[src/rtl/rv_fetch_pkg.sv]
// Shared types and constants for the RV32 instruction-fetch front end.
package rv_fetch_pkg;

    typedef enum logic {
        RUN    = 1'b0,
        HALTED = 1'b1
    } fetch_state_t;

    localparam logic [31:0] INSN_NOP   = 32'h0000_0013;
    localparam int          WORD_BYTES = 4;

endpackage

[src/rtl/fetch_fifo.sv]
// Prefetch FIFO: power-of-2 depth, extra pointer MSB distinguishes full from empty,
// synchronous flush, head presented combinationally and zeroed while empty.
module fetch_fifo #(
    parameter int WIDTH = 64,
    parameter int DEPTH = 4,
    localparam int AW   = $clog2(DEPTH)
) (
    input  logic             clk,
    input  logic             rst,
    input  logic             flush,
    input  logic             push,
    input  logic [WIDTH-1:0] wdata,
    input  logic             pop,
    output logic [WIDTH-1:0] rdata,
    output logic             empty,
    output logic [AW:0]      count
);

    logic [WIDTH-1:0] mem [DEPTH];
    logic [AW:0]      wr_ptr_reg;
    logic [AW:0]      rd_ptr_reg;
    logic             full;
    logic             do_push;
    logic             do_pop;

    assign empty   = (wr_ptr_reg == rd_ptr_reg);
    assign full    = (wr_ptr_reg[AW] != rd_ptr_reg[AW]) &&
                     (wr_ptr_reg[AW-1:0] == rd_ptr_reg[AW-1:0]);
    assign count   = wr_ptr_reg - rd_ptr_reg;
    assign do_push = push && !full;
    assign do_pop  = pop && !empty;
    assign rdata   = empty ? '0 : mem[rd_ptr_reg[AW-1:0]];

    always_ff @(posedge clk) begin
        if (do_push && !flush) begin
            mem[wr_ptr_reg[AW-1:0]] <= wdata;
        end
    end

    always_ff @(posedge clk or negedge rst) begin
        if (!rst) begin
            wr_ptr_reg <= '0;
            rd_ptr_reg <= '0;
        end else if (flush) begin
            wr_ptr_reg <= '0;
            rd_ptr_reg <= '0;
        end else begin
            if (do_push) wr_ptr_reg <= wr_ptr_reg + 1'b1;
            if (do_pop)  rd_ptr_reg <= rd_ptr_reg + 1'b1;
        end
    end

    // The fetch credit scheme must make this impossible.
    assert property (@(posedge clk) disable iff (!rst) !(push && full));

endmodule

[src/rtl/rv_fetch_unit.sv]
// Instruction-fetch front end: PC, credit-limited pipelined imem requests, prefetch FIFO,
// redirect/trap flush and EBREAK halt. Define FETCH_MISALIGN_CHK_EN to trap misaligned redirects.
module rv_fetch_unit
    import rv_fetch_pkg::*;
#(
    parameter int              XLEN     = 32,
    parameter int              DEPTH    = 4,
    parameter logic [XLEN-1:0] RESET_PC = '0,
    parameter logic [XLEN-1:0] TRAP_VEC = '0
) (
    input  logic            clk,
    input  logic            rst,
    output logic            imem_req_valid,
    input  logic            imem_req_ready,
    output logic [XLEN-1:0] imem_req_addr,
    input  logic            imem_rsp_valid,
    input  logic [XLEN-1:0] imem_rsp_data,
    output logic            inst_valid,
    input  logic            inst_ready,
    output logic [XLEN-1:0] inst_data,
    output logic [XLEN-1:0] inst_pc,
    input  logic            redirect_valid,
    input  logic [XLEN-1:0] redirect_pc,
    input  logic            trap_valid,
    input  logic            halt_req,
    input  logic            resume,
    output logic            halted,
    output logic            fetch_fault
);

    localparam int CW = $clog2(DEPTH) + 1;

    fetch_state_t      state_reg;
    fetch_state_t      state_next;
    logic              started_reg;
    logic              run_en;
    logic [XLEN-1:0]   req_pc_reg;
    logic [XLEN-1:0]   rsp_pc_reg;
    logic [XLEN-1:0]   target;
    logic [CW-1:0]     outstanding_reg;
    logic [CW-1:0]     drop_cnt_reg;
    logic [CW-1:0]     fifo_count;
    logic              fifo_empty;
    logic [2*XLEN-1:0] fifo_rdata;
    logic              flush;
    logic              credit_ok;
    logic              fire;
    logic              push;
    logic              pop;

    always_ff @(posedge clk or negedge rst) begin
        if (!rst) state_reg <= RUN;
        else      state_reg <= state_next;
    end

    // halt_req has priority over resume; redirects never change the state.
    always_comb begin
        state_next = state_reg;
        if (halt_req)                          state_next = HALTED;
        else if (state_reg == HALTED && resume) state_next = RUN;
    end

    always_comb begin
        halted = (state_reg == HALTED);
        run_en = started_reg && (state_reg == RUN);
    end

`ifdef FETCH_MISALIGN_CHK_EN
    logic fault_next;
    logic fault_reg;

    always_comb begin
        fault_next = 1'b0;
        if (trap_valid) begin
            target = TRAP_VEC;
        end else if (redirect_pc[1:0] != 2'b00) begin
            target     = TRAP_VEC;
            fault_next = redirect_valid;
        end else begin
            target = redirect_pc;
        end
    end

    always_ff @(posedge clk or negedge rst) begin
        if (!rst) fault_reg <= 1'b0;
        else      fault_reg <= fault_next;
    end

    assign fetch_fault = fault_reg;
`else
    always_comb begin
        if (trap_valid) target = TRAP_VEC;
        else            target = redirect_pc & ~XLEN'(3);
    end

    assign fetch_fault = 1'b0;
`endif

    assign flush     = redirect_valid || trap_valid;
    // Buffered plus in-flight (including responses still to be dropped) never exceeds DEPTH.
    assign credit_ok = ({1'b0, fifo_count} + {1'b0, outstanding_reg}) < (CW+1)'(DEPTH);

    assign imem_req_valid = run_en && credit_ok && !flush;
    assign imem_req_addr  = req_pc_reg;
    assign fire           = imem_req_valid && imem_req_ready;
    assign push           = imem_rsp_valid && !flush && (drop_cnt_reg == '0);
    assign inst_valid     = !fifo_empty;
    assign pop            = inst_valid && inst_ready && !flush;
    assign inst_pc        = fifo_rdata[2*XLEN-1:XLEN];
    assign inst_data      = fifo_rdata[XLEN-1:0];

    always_ff @(posedge clk or negedge rst) begin
        if (!rst) begin
            started_reg     <= 1'b0;
            req_pc_reg      <= RESET_PC;
            rsp_pc_reg      <= RESET_PC;
            outstanding_reg <= '0;
            drop_cnt_reg    <= '0;
        end else begin
            started_reg     <= 1'b1;
            outstanding_reg <= outstanding_reg + CW'(fire) - CW'(imem_rsp_valid);
            if (flush) begin
                req_pc_reg   <= target;
                rsp_pc_reg   <= target;
                // Everything still in flight belongs to the abandoned path.
                drop_cnt_reg <= outstanding_reg - CW'(imem_rsp_valid);
            end else begin
                if (fire) req_pc_reg <= req_pc_reg + XLEN'(WORD_BYTES);
                if (push) rsp_pc_reg <= rsp_pc_reg + XLEN'(WORD_BYTES);
                if (imem_rsp_valid && drop_cnt_reg != '0) drop_cnt_reg <= drop_cnt_reg - 1'b1;
            end
        end
    end

    fetch_fifo #(
        .WIDTH(2*XLEN),
        .DEPTH(DEPTH)
    ) u_fifo (
        .clk   (clk),
        .rst   (rst),
        .flush (flush),
        .push  (push),
        .wdata ({rsp_pc_reg, imem_rsp_data}),
        .pop   (pop),
        .rdata (fifo_rdata),
        .empty (fifo_empty),
        .count (fifo_count)
    );

endmodule

[config.mk]
export PLATFORM = ihp-sg13g2
export DESIGN_NAME = rv_fetch_unit
export DESIGN_NICKNAME = d
export VERILOG_FILES = /design/src/rtl/rv_fetch_pkg.sv /design/src/rtl/fetch_fifo.sv /design/src/rtl/rv_fetch_unit.sv
export SDC_FILE = /design/constraint.sdc
export NUM_CORES = 1
export LEC_CHECK = 0
export ABC_AREA = 1
export ABC_CLOCK_PERIOD_IN_PS = 4200
export BUFFER_PORTS_ARGS = -buffer_cell sg13g2_buf_1
export CORE_ASPECT_RATIO = 0.8
export CORE_MARGIN = 20
export CORE_UTILIZATION = 44
export DETAILED_ROUTE_END_ITERATION = 7
export SETUP_SLACK_MARGIN = 0.2
export SYNTH_ARGS = -nofsm -noshare
export SYNTH_HDL_FRONTEND = slang
export SYNTH_SLANG_ARGS = --single-unit
[constraint.sdc]
create_clock -name clk -period 4.2 [get_ports clk]
set_clock_uncertainty 0.1 [all_clocks]
set_input_delay 0.21 -clock clk [delete_from_list [all_inputs] [get_ports clk]]
set_output_delay 0.21 -clock clk [all_outputs]
set_load 0.005 [all_outputs]
==> flow_metrics.py, run 1 <==
metrics = {
    "worst_setup_path": {
        "startpoint_of_the_worst_register_to_register_path": "rsp_pc_reg[4]$_DFFE_PN0P_",
        "cp_common_cell": "sg13g2_nor3_2",
        "reg2reg_to": "rsp_pc_reg[31]$_DFFE_PN0P_",
        "timing.critical_path.required_ps": 4250,
        "crit_path_end_kind": "register",
        "r2r_slack_ps": 1160,
        "worstPathMaxFanout": 5,
        "cp_slowest_cell": "sg13g2_nand4_1",
        "start_kind": "register",
        "worst-endpoint-arrival_ps": 3100,
        "crit_type": "register to register",
        "path_cells": "nand3_1 -> nor3_2 -> nand4_1 -> nor3_2 -> nand4_1 -> nor3_2 -> nand4_1 -> nor3_2 -> nand4_1 -> nor3_2 -> nand3_1 -> nand2_1 -> nand3_1 -> a21oi_2",
        "worst_r2r_path_depth": 14,
        "worst_path_largest_cell_delay_ps": 320,
    },
    "route": {
        "post_drt_wl_per_cell_um": 23.60,
        "antenna_left": 0,
        "wl_metal2_mm": 29.39,
        "metal4_wirelength_um": 515,
        "wirelength_mm": 55.90,
        "remaining_drc_errors": 0,
        "first_pass_iters": 4,
        "detailroute.via_count": 13264,
        "route.detailed.vias_per_inst": 5.599,
        "drt_first_iter_violations": 506,
        "route.metal3.wl_mm": 26.00,
    },
    "layout": {
        "insertedDiodeCount": 0,
        "multi_input_comb_area_mm2": 0.01091,
        "fin_util_pct": 54.61,
        "design.final.nets": 2436,
        "syn_to_final_growth_pct": 21.11,
        "area.sequential_mm2": 0.01577,
        "largest_register_ffs": 248,
        "drive_gt1_share_pct": 3.081,
        "fill_cells": 3573,
    },
    "synth": {
        "post-synth-top-count-cell": "sg13g2_o21ai_1",
        "yosys_reg_bits": 322,
        "post_synth_and_or_nand_nor_area_fraction_pct": 15.16,
        "yosysWarnings": 1,
        "syn_area_per_cell_um2": 15.57,
        "synth.area.mux_share_pct": 3.924,
        "netlist-cell-type-count": 28,
        "yosysTopAreaCell": "sg13g2_dfrbpq_1",
        "synth_sequential_area_ratio_pct": 55.02,
        "synth_compound_gate_area_share_pct": 18.49,
        "synthesis.area_mm2": 0.02867,
        "synth_top_cells_by_area": "sg13g2_dfrbpq_1 (55%), sg13g2_o21ai_1 (11%), sg13g2_nand2_1 (8.2%)",
        "syn_inst": 1842,
        "synthFlopType": "sg13g2_dfrbpq_1",
        "synth-xor-area-share_pct": 0.4556,
        "yosys-top-cells-count": "sg13g2_o21ai_1 (339), sg13g2_nand2_1 (325), sg13g2_dfrbpq_1 (322)",
        "synth_top_cell_area_share_pct": 55.02,
        "main_combinational_cell_family_by_area_after_synthesis": "compound AO/OA/AOI/OAI gates",
    },
    "power": {
        "power.share.combinational_pct": 9.7,
        "ir_drop_mv": 6.522,
        "switching_part_of_the_total_pct": 18.15,
        "powerDensity_mw_per_mm2": 250.0,
        "internal_power_mw": 7.104,
        "share_seq_of_total_power_pct": 56.1,
        "leakagePower_nw": 1970,
        "power_switching_mw": 1.576,
        "power.share.clock_pct": 34.2,
    },
    "timing": {
        "measured_slew_at_the_worst_slew_check_pin_ps": 459.8,
        "layout_worst_path_cycle_share_pct": 72.47,
        "setup-tns-final_ps": 0,
        "rsz_0062_raised_after_global_routing": "false",
        "report.final.slew_viol_count": 0,
        "max_clock_freq_mhz": 328.6,
        "slew_headroom_pct": 81.66,
        "timing_hold_violations_final": 0,
        "post-route-min-period_ps": 3044,
        "setup_violations": 0,
        "number_of_max_fanout_violations_in_the_final_report": 0,
    },
    "cts": {
        "cts_inserted_buffers": 50,
        "cts_clock_pin_slew_for_the_worst_setup_and_hold_paths_ps": 20,
        "cts.sinks": 322,
        "clock-root-buffer": "sg13g2_buf_16",
        "worstSkewPairLatency_ps": 270,
        "cts_tree": "done",
        "clock_tree.htree_level_count": 3,
        "cts-root-to-sink-buffers": 3,
    },
    "floorplan": {
        "rows": 59,
        "fp.coreArea_mm2": 0.06359,
        "dieArea_mm2": 0.08731,
        "floorplan.tapcells": 0,
        "io-pin-count": 173,
        "floorplan.initialDensity_pct": 45.09,
        "floorplan.die.width_um": 325.4,
        "die_height_um": 268.3,
    },
    "placed_design": {
        "gpl.final_weighted_congestion": 0.5381,
        "io_buffer_count": 165,
        "detailed_place_hpwl_mm": 43.49,
    },
    "global_routing": {
        "number_of_global_route_vias_before_repair": 13785,
        "maximum_number_of_pins_on_one_net_before_global_route_repair": 9,
        "grt_first_pass_wirelength_mm": 88.05,
        "global_route.overflow_total": 0,
        "antenna_found_initial": 0,
        "globalRouteTotalUtil_pct": 8.180,
    },
    "hold_path": {
        "hold_path_end": "imem_req_addr[16]$_DFFE_PN0P_",
        "hold_path_class": "input pin to register",
        "worstHoldPathCells": 3,
        "hold_path.startpoint": "redirect_pc[16]",
    },
    "status": {
        "outcome": "finished, final reports clean",
    },
    "flow_run": {
        "max-cap-violations": 0,
    },
}
## routing by layer
layer / GRT usage (%) / share of wire [%] / up-vias
Metal5: 0 / 0 / -
Metal1: - / - / 7146
Metal4: 0 / 0.92 / 0
Metal3: 14.01 / 47 / 113
Metal2: 19.21 / 53 / 6005
## layout by cell type (no fill, tap or decap)
cell type,count
sg13g2_nand3b_1,1
sg13g2_nand2_2,1
sg13g2_buf_2,1
sg13g2_mux2_1,62
sg13g2_nand4_1,10
sg13g2_nor2_1,118
sg13g2_nor2b_1,18
sg13g2_nor2_2,1
sg13g2_tiehi,249
sg13g2_xor2_1,2
sg13g2_nor2b_2,1
sg13g2_a22oi_1,45
sg13g2_a221oi_1,3
sg13g2_a21oi_1,181
sg13g2_nand2b_1,8
sg13g2_nor3_1,6
sg13g2_dfrbpq_1,322
sg13g2_xnor2_1,7
sg13g2_nand2_1,325
sg13g2_and3_1,4
sg13g2_buf_16,58
sg13g2_nor3_2,10
sg13g2_dlygate4sd3_1,2
sg13g2_o21ai_1,339
sg13g2_tielo,5
sg13g2_a21oi_2,1
sg13g2_buf_1,343
sg13g2_inv_1,191
sg13g2_nand3_1,52
sg13g2_a21o_1,3
## worst max-delay path, delay by kind of cell, from the launching register on
family | cells | cell delay [ps]
compound gates | 1 | 70
flops | 1 | 190
simple gates | 13 | 2560
## stage by stage
stage          setup WS (ps)  instances  hold WS (ps)  area, um^2  power (mW)
6_report                1156       2369         45.60       34730       8.682
5_1_grt                827.7       2369         24.34       34730       8.951
4_1_cts                 1211       2369         16.60       34730       8.706
3_5_place_dp            1237       2309         180.8       32060       5.742
3_3_place_gp            1305       2309         176.9       32060       5.718
2_1_floorplan           1793       2094         167.6       30500       5.481
## cells by family after synthesis
group           Yosys count
xor+xnor                  9
simple gates            555
compound gates          572
mux                      62
buf+inv                 320
other cells               2
flops                   322
## area by class of cell
cell class | count | area share (%)
flip-flops and latches | 322 | 45.43
multi-input cells | 1198 | 31.41
repair buffers | 346 | 7.289
inverters | 191 | 2.994
clock buffers | 58 | 7.576
tie cells | 254 | 5.309
## timing repair
item,in CTS,in global routing
endpoints found under the hold margin,1,0
gates resized for setup,0,0
hold buffers,2,0
setup buffers,0,0
## power by group through the flow
stage | logic (mW) | registers [mW] | clock network [mW]
final | 0.843 | 4.87 | 2.97
after global routing | 0.965 | 4.90 | 3.09
after CTS | 0.850 | 4.87 | 2.99
after detailed placement | 0.842 | 4.90 | 0
after global placement | 0.828 | 4.89 | 0
after floorplan | 0.624 | 4.86 | 0
## worst max path at each step
stage,cells past startpoint,to,start
floorplan,15,imem_req_addr[30]$_DFFE_PN0P_,imem_req_addr[2]$_DFFE_PN0P_
global placement,14,imem_req_addr[31]$_DFFE_PN0P_,imem_req_addr[3]$_DFFE_PN0P_
detailed placement,14,rsp_pc_reg[31]$_DFFE_PN0P_,rsp_pc_reg[4]$_DFFE_PN0P_
CTS,14,rsp_pc_reg[31]$_DFFE_PN0P_,rsp_pc_reg[3]$_DFFE_PN0P_
global route,14,imem_req_addr[31]$_DFFE_PN0P_,imem_req_addr[3]$_DFFE_PN0P_
finish,14,rsp_pc_reg[31]$_DFFE_PN0P_,rsp_pc_reg[4]$_DFFE_PN0P_
Note: power is estimated with default switching activity, not from simulation.
==> run 2, diff against run 1 <==
--- a/config.mk
+++ b/config.mk
@@ -5,13 +5,14 @@
 export SDC_FILE = /design/constraint.sdc
 export NUM_CORES = 1
 export LEC_CHECK = 0
-export ABC_AREA = 1
-export ABC_CLOCK_PERIOD_IN_PS = 4200
+export ABC_AREA = 0
+export ABC_CLOCK_PERIOD_IN_PS = 2800
 export BUFFER_PORTS_ARGS = -buffer_cell sg13g2_buf_1
 export CORE_ASPECT_RATIO = 0.8
 export CORE_MARGIN = 20
 export CORE_UTILIZATION = 44
 export DETAILED_ROUTE_END_ITERATION = 7
+export PLACE_DENSITY = 0.67
 export SETUP_SLACK_MARGIN = 0.2
 export SYNTH_ARGS = -nofsm -noshare
 export SYNTH_HDL_FRONTEND = slang
==> constraint.sdc (replaced) <==
create_clock -name clk -period 2.8 [get_ports clk]
set_clock_uncertainty 0.1 [all_clocks]
set_input_delay 0.14 -clock clk [delete_from_list [all_inputs] [get_ports clk]]
set_output_delay 0.14 -clock clk [all_outputs]
set_load 0.005 [all_outputs]
==> run 2 against run 1 <==
- area after synthesis down 0.18%
- sequential power grew 47%
- critical path depth shrank 7
- core utilization increased by 0.46 points
- flip-flop and latch count unchanged
- combinational power is 32% higher
- power rose by 46%
- sequential share of layout area is 0.30 points lower
- cell count decreased by 25%
- clock power rose by 49%
- critical path type is now register to output pin
- critical endpoint is now inst_data[12]
==> flow_metrics.py, run 2 <==
metrics = {
    "timing": {
        "setup-tns-final_ps": 0,
        "timing_hold_violations_final": 0,
        "max_clock_freq_mhz": 418.2,
        "number_of_max_fanout_violations_in_the_final_report": 0,
        "post-route-min-period_ps": 2391,
        "report.final.slew_viol_count": 0,
        "measured_slew_at_the_worst_slew_check_pin_ps": 557.7,
        "fin_worst_hold_slack_ps": 41.29,
        "setup_slack_ps": 408.5,
        "slew_headroom_pct": 77.76,
        "setup_violations": 0,
        "layout_worst_path_cycle_share_pct": 85.41,
        "rsz_0062_raised_after_global_routing": "false",
    },
    "layout": {
        "fill_cells": 3241,
        "syn_to_final_growth_pct": 22.15,
        "design.final.nets": 1853,
        "drive_gt1_share_pct": 5.487,
        "largest_register_ffs": 248,
        "insertedDiodeCount": 0,
        "layout.cells.most_common": "sg13g2_dfrbpq_1",
        "layout_common_cells": "sg13g2_dfrbpq_1 (322), sg13g2_buf_1 (264), sg13g2_tiehi (249), sg13g2_mux2_1 (242), sg13g2_and2_1 (74)",
        "fin_cells": 1786,
    },
    "floorplan": {
        "fp.coreArea_mm2": 0.06348,
        "io-pin-count": 173,
        "floorplan.die.width_um": 325.1,
        "rows": 59,
        "dieArea_mm2": 0.08718,
        "floorplan.initialDensity_pct": 45.09,
        "die_height_um": 268.1,
        "floorplan.tapcells": 0,
    },
    "route": {
        "detailroute.via_count": 10612,
        "route.metal3.wl_mm": 26.09,
        "first_pass_iters": 6,
        "route.detailed.vias_per_inst": 5.942,
        "post_drt_wl_per_cell_um": 30.20,
        "route.top_layer_used": "Metal5",
        "metal4_wirelength_um": 802,
        "remaining_drc_errors": 0,
        "wl_metal2_mm": 27.03,
        "wirelength_mm": 53.94,
        "antenna_left": 0,
        "drt_first_iter_violations": 557,
    },
    "synth": {
        "synthFlopType": "sg13g2_dfrbpq_1",
        "post-synth-top-count-cell": "sg13g2_dfrbpq_1",
        "netlist-cell-type-count": 37,
        "syn_inst": 1266,
        "yosysTopAreaCell": "sg13g2_dfrbpq_1",
        "synth_top_cells_by_area": "sg13g2_dfrbpq_1 (55%), sg13g2_mux2_1 (15%), sg13g2_mux4_1 (8.3%)",
        "synth_sequential_area_ratio_pct": 55.12,
        "yosys-top-cells-count": "sg13g2_dfrbpq_1 (322), sg13g2_mux2_1 (242), sg13g2_buf_1 (78)",
        "synthesis.area_mm2": 0.02862,
        "yosysWarnings": 1,
        "syn_area_per_cell_um2": 22.61,
        "yosys_reg_bits": 322,
        "synth_top_cell_area_share_pct": 55.12,
    },
    "worst_setup_path": {
        "timing.critical_path.required_ps": 2560,
        "worstPathMaxFanout": 8,
        "worst-endpoint-arrival_ps": 2150,
        "start_kind": "register",
        "crit_type": "register to output pin",
        "crit_path_end_kind": "output pin",
    },
    "global_routing": {
        "globalRouteTotalUtil_pct": 8.054,
        "maximum_number_of_pins_on_one_net_before_global_route_repair": 9,
        "number_of_global_route_vias_before_repair": 11664,
        "grt_first_pass_wirelength_mm": 83.42,
        "global_route.overflow_total": 0,
        "antenna_found_initial": 0,
    },
    "placed_design": {
        "placed_cells_incl_taps": 1681,
        "gpl.final_weighted_congestion": 0.5598,
        "io_buffer_count": 165,
        "place_ws_ps": 505.6,
        "detailed_place_hpwl_mm": 40.96,
    },
    "power": {
        "leakagePower_nw": 2019,
        "ir_drop_mv": 8.063,
        "powerDensity_mw_per_mm2": 362.9,
        "totalPowerFinal_mw": 12.69,
    },
    "cts": {
        "clock-root-buffer": "sg13g2_buf_16",
        "worstSkewPairLatency_ps": 270,
        "cts-root-to-sink-buffers": 3,
        "clock_tree.htree_level_count": 3,
        "cts.sinks": 322,
        "cts_clock_pin_slew_for_the_worst_setup_and_hold_paths_ps": 30,
        "cts_inserted_buffers": 50,
        "cts_tree": "done",
        "postCtsSetupRepairBufs": 0,
    },
    "hold_path": {
        "hold_path_class": "input pin to register",
    },
    "status": {
        "outcome": "finished, final reports clean",
    },
    "flow_run": {
        "max-cap-violations": 0,
    },
}
==> run 2: path summary, 6_finish.rpt <==
path                                                   from                             to  slack [ps]  cells past startpoint
setup / recovery           u_fifo.rd_ptr_reg[0]$_DFFE_PN0P_                  inst_data[12]         410                      7
hold / removal                              redirect_pc[13]     rsp_pc_reg[13]$_DFFE_PN0P_          40                      3
setup reg to reg               imem_req_addr[7]$_DFFE_PN0P_  imem_req_addr[28]$_DFFE_PN0P_         630                      7
hold reg to reg                 u_fifo.mem[3][48]$_DFFE_PP_    u_fifo.mem[3][48]$_DFFE_PP_         190                      2
max in group asynchronous                               rst      rsp_pc_reg[8]$_DFFE_PN0P_        1780                      4
min in group asynchronous                               rst  imem_req_addr[30]$_DFFE_PN0P_         130                      1
==> run 2: worst max-delay path: stages, from the launching register on <==
cell and delay [ps]:
sg13g2_dfrbpq_1 250, sg13g2_buf_2 200, sg13g2_buf_1 280, sg13g2_buf_1 390, sg13g2_buf_2 290, sg13g2_mux4_1 300, sg13g2_and2_1 90, sg13g2_buf_1 70
==> run 2: power breakdown <==
group | total (mW) | internal, mW | switching (mW)
sequential | 7.14 | 6.93 | 0.212
combinational | 1.11 | 0.682 | 0.431
clock | 4.43 | 3.01 | 1.42
total | 12.7 | 10.6 | 2.07
==> run 2: cell type report <==
cell class,instances,area [um^2],share of cell area (%)
clock buffer,58,2631,7.525
inverter,32,174.2,0.4982
multi-input combinational,784,11570,33.11
sequential,322,15770,45.12
tie,254,1843,5.273
timing repair buffer,336,2963,8.475
==> run 2: layer usage <==
layer	global-route usage, %	vias up
Metal1	-	5625
Metal2	18.58	4865
Metal3	14.04	120
Metal4	0	2
Metal5	0	-
==> run 2: cell families (layout without fill, tap and decap cells) <==
logic type                count (synthesis)  after routing  synth area share [%]
AOI/OAI and AO/OA                       123            123                 4.183
xor gates and xnor gates                 45             45                 2.282
buffers and inverters                   158            426                 4.393
DFF                                     322            322                 55.12
muxes                                   305            305                 23.67
other                                     2            254               0.05072
and+or+nand+nor                         311            311                 10.31
==> run 2: through the flow <==
| stage | instance area (um^2) | util [%] |
|---|---|---|
| after floorplan | 30450 | - |
| after global placement | 31560 | 49.71 |
| after detailed placement | 31560 | 49.71 |
| after CTS | 34960 | 55.07 |
| after global routing | 34960 | 55.07 |
| final | 34960 | 55.07 |
==> run 2: repair_timing <==
| item | CTS | global route |
|---|---|---|
| gates resized for setup | 1 | 1 |
| hold buffers | 47 | 0 |
| pin swaps | 0 | 0 |
| hold endpoints to repair | 143 | 0 |
| setup endpoints to repair | 6 | 4 |
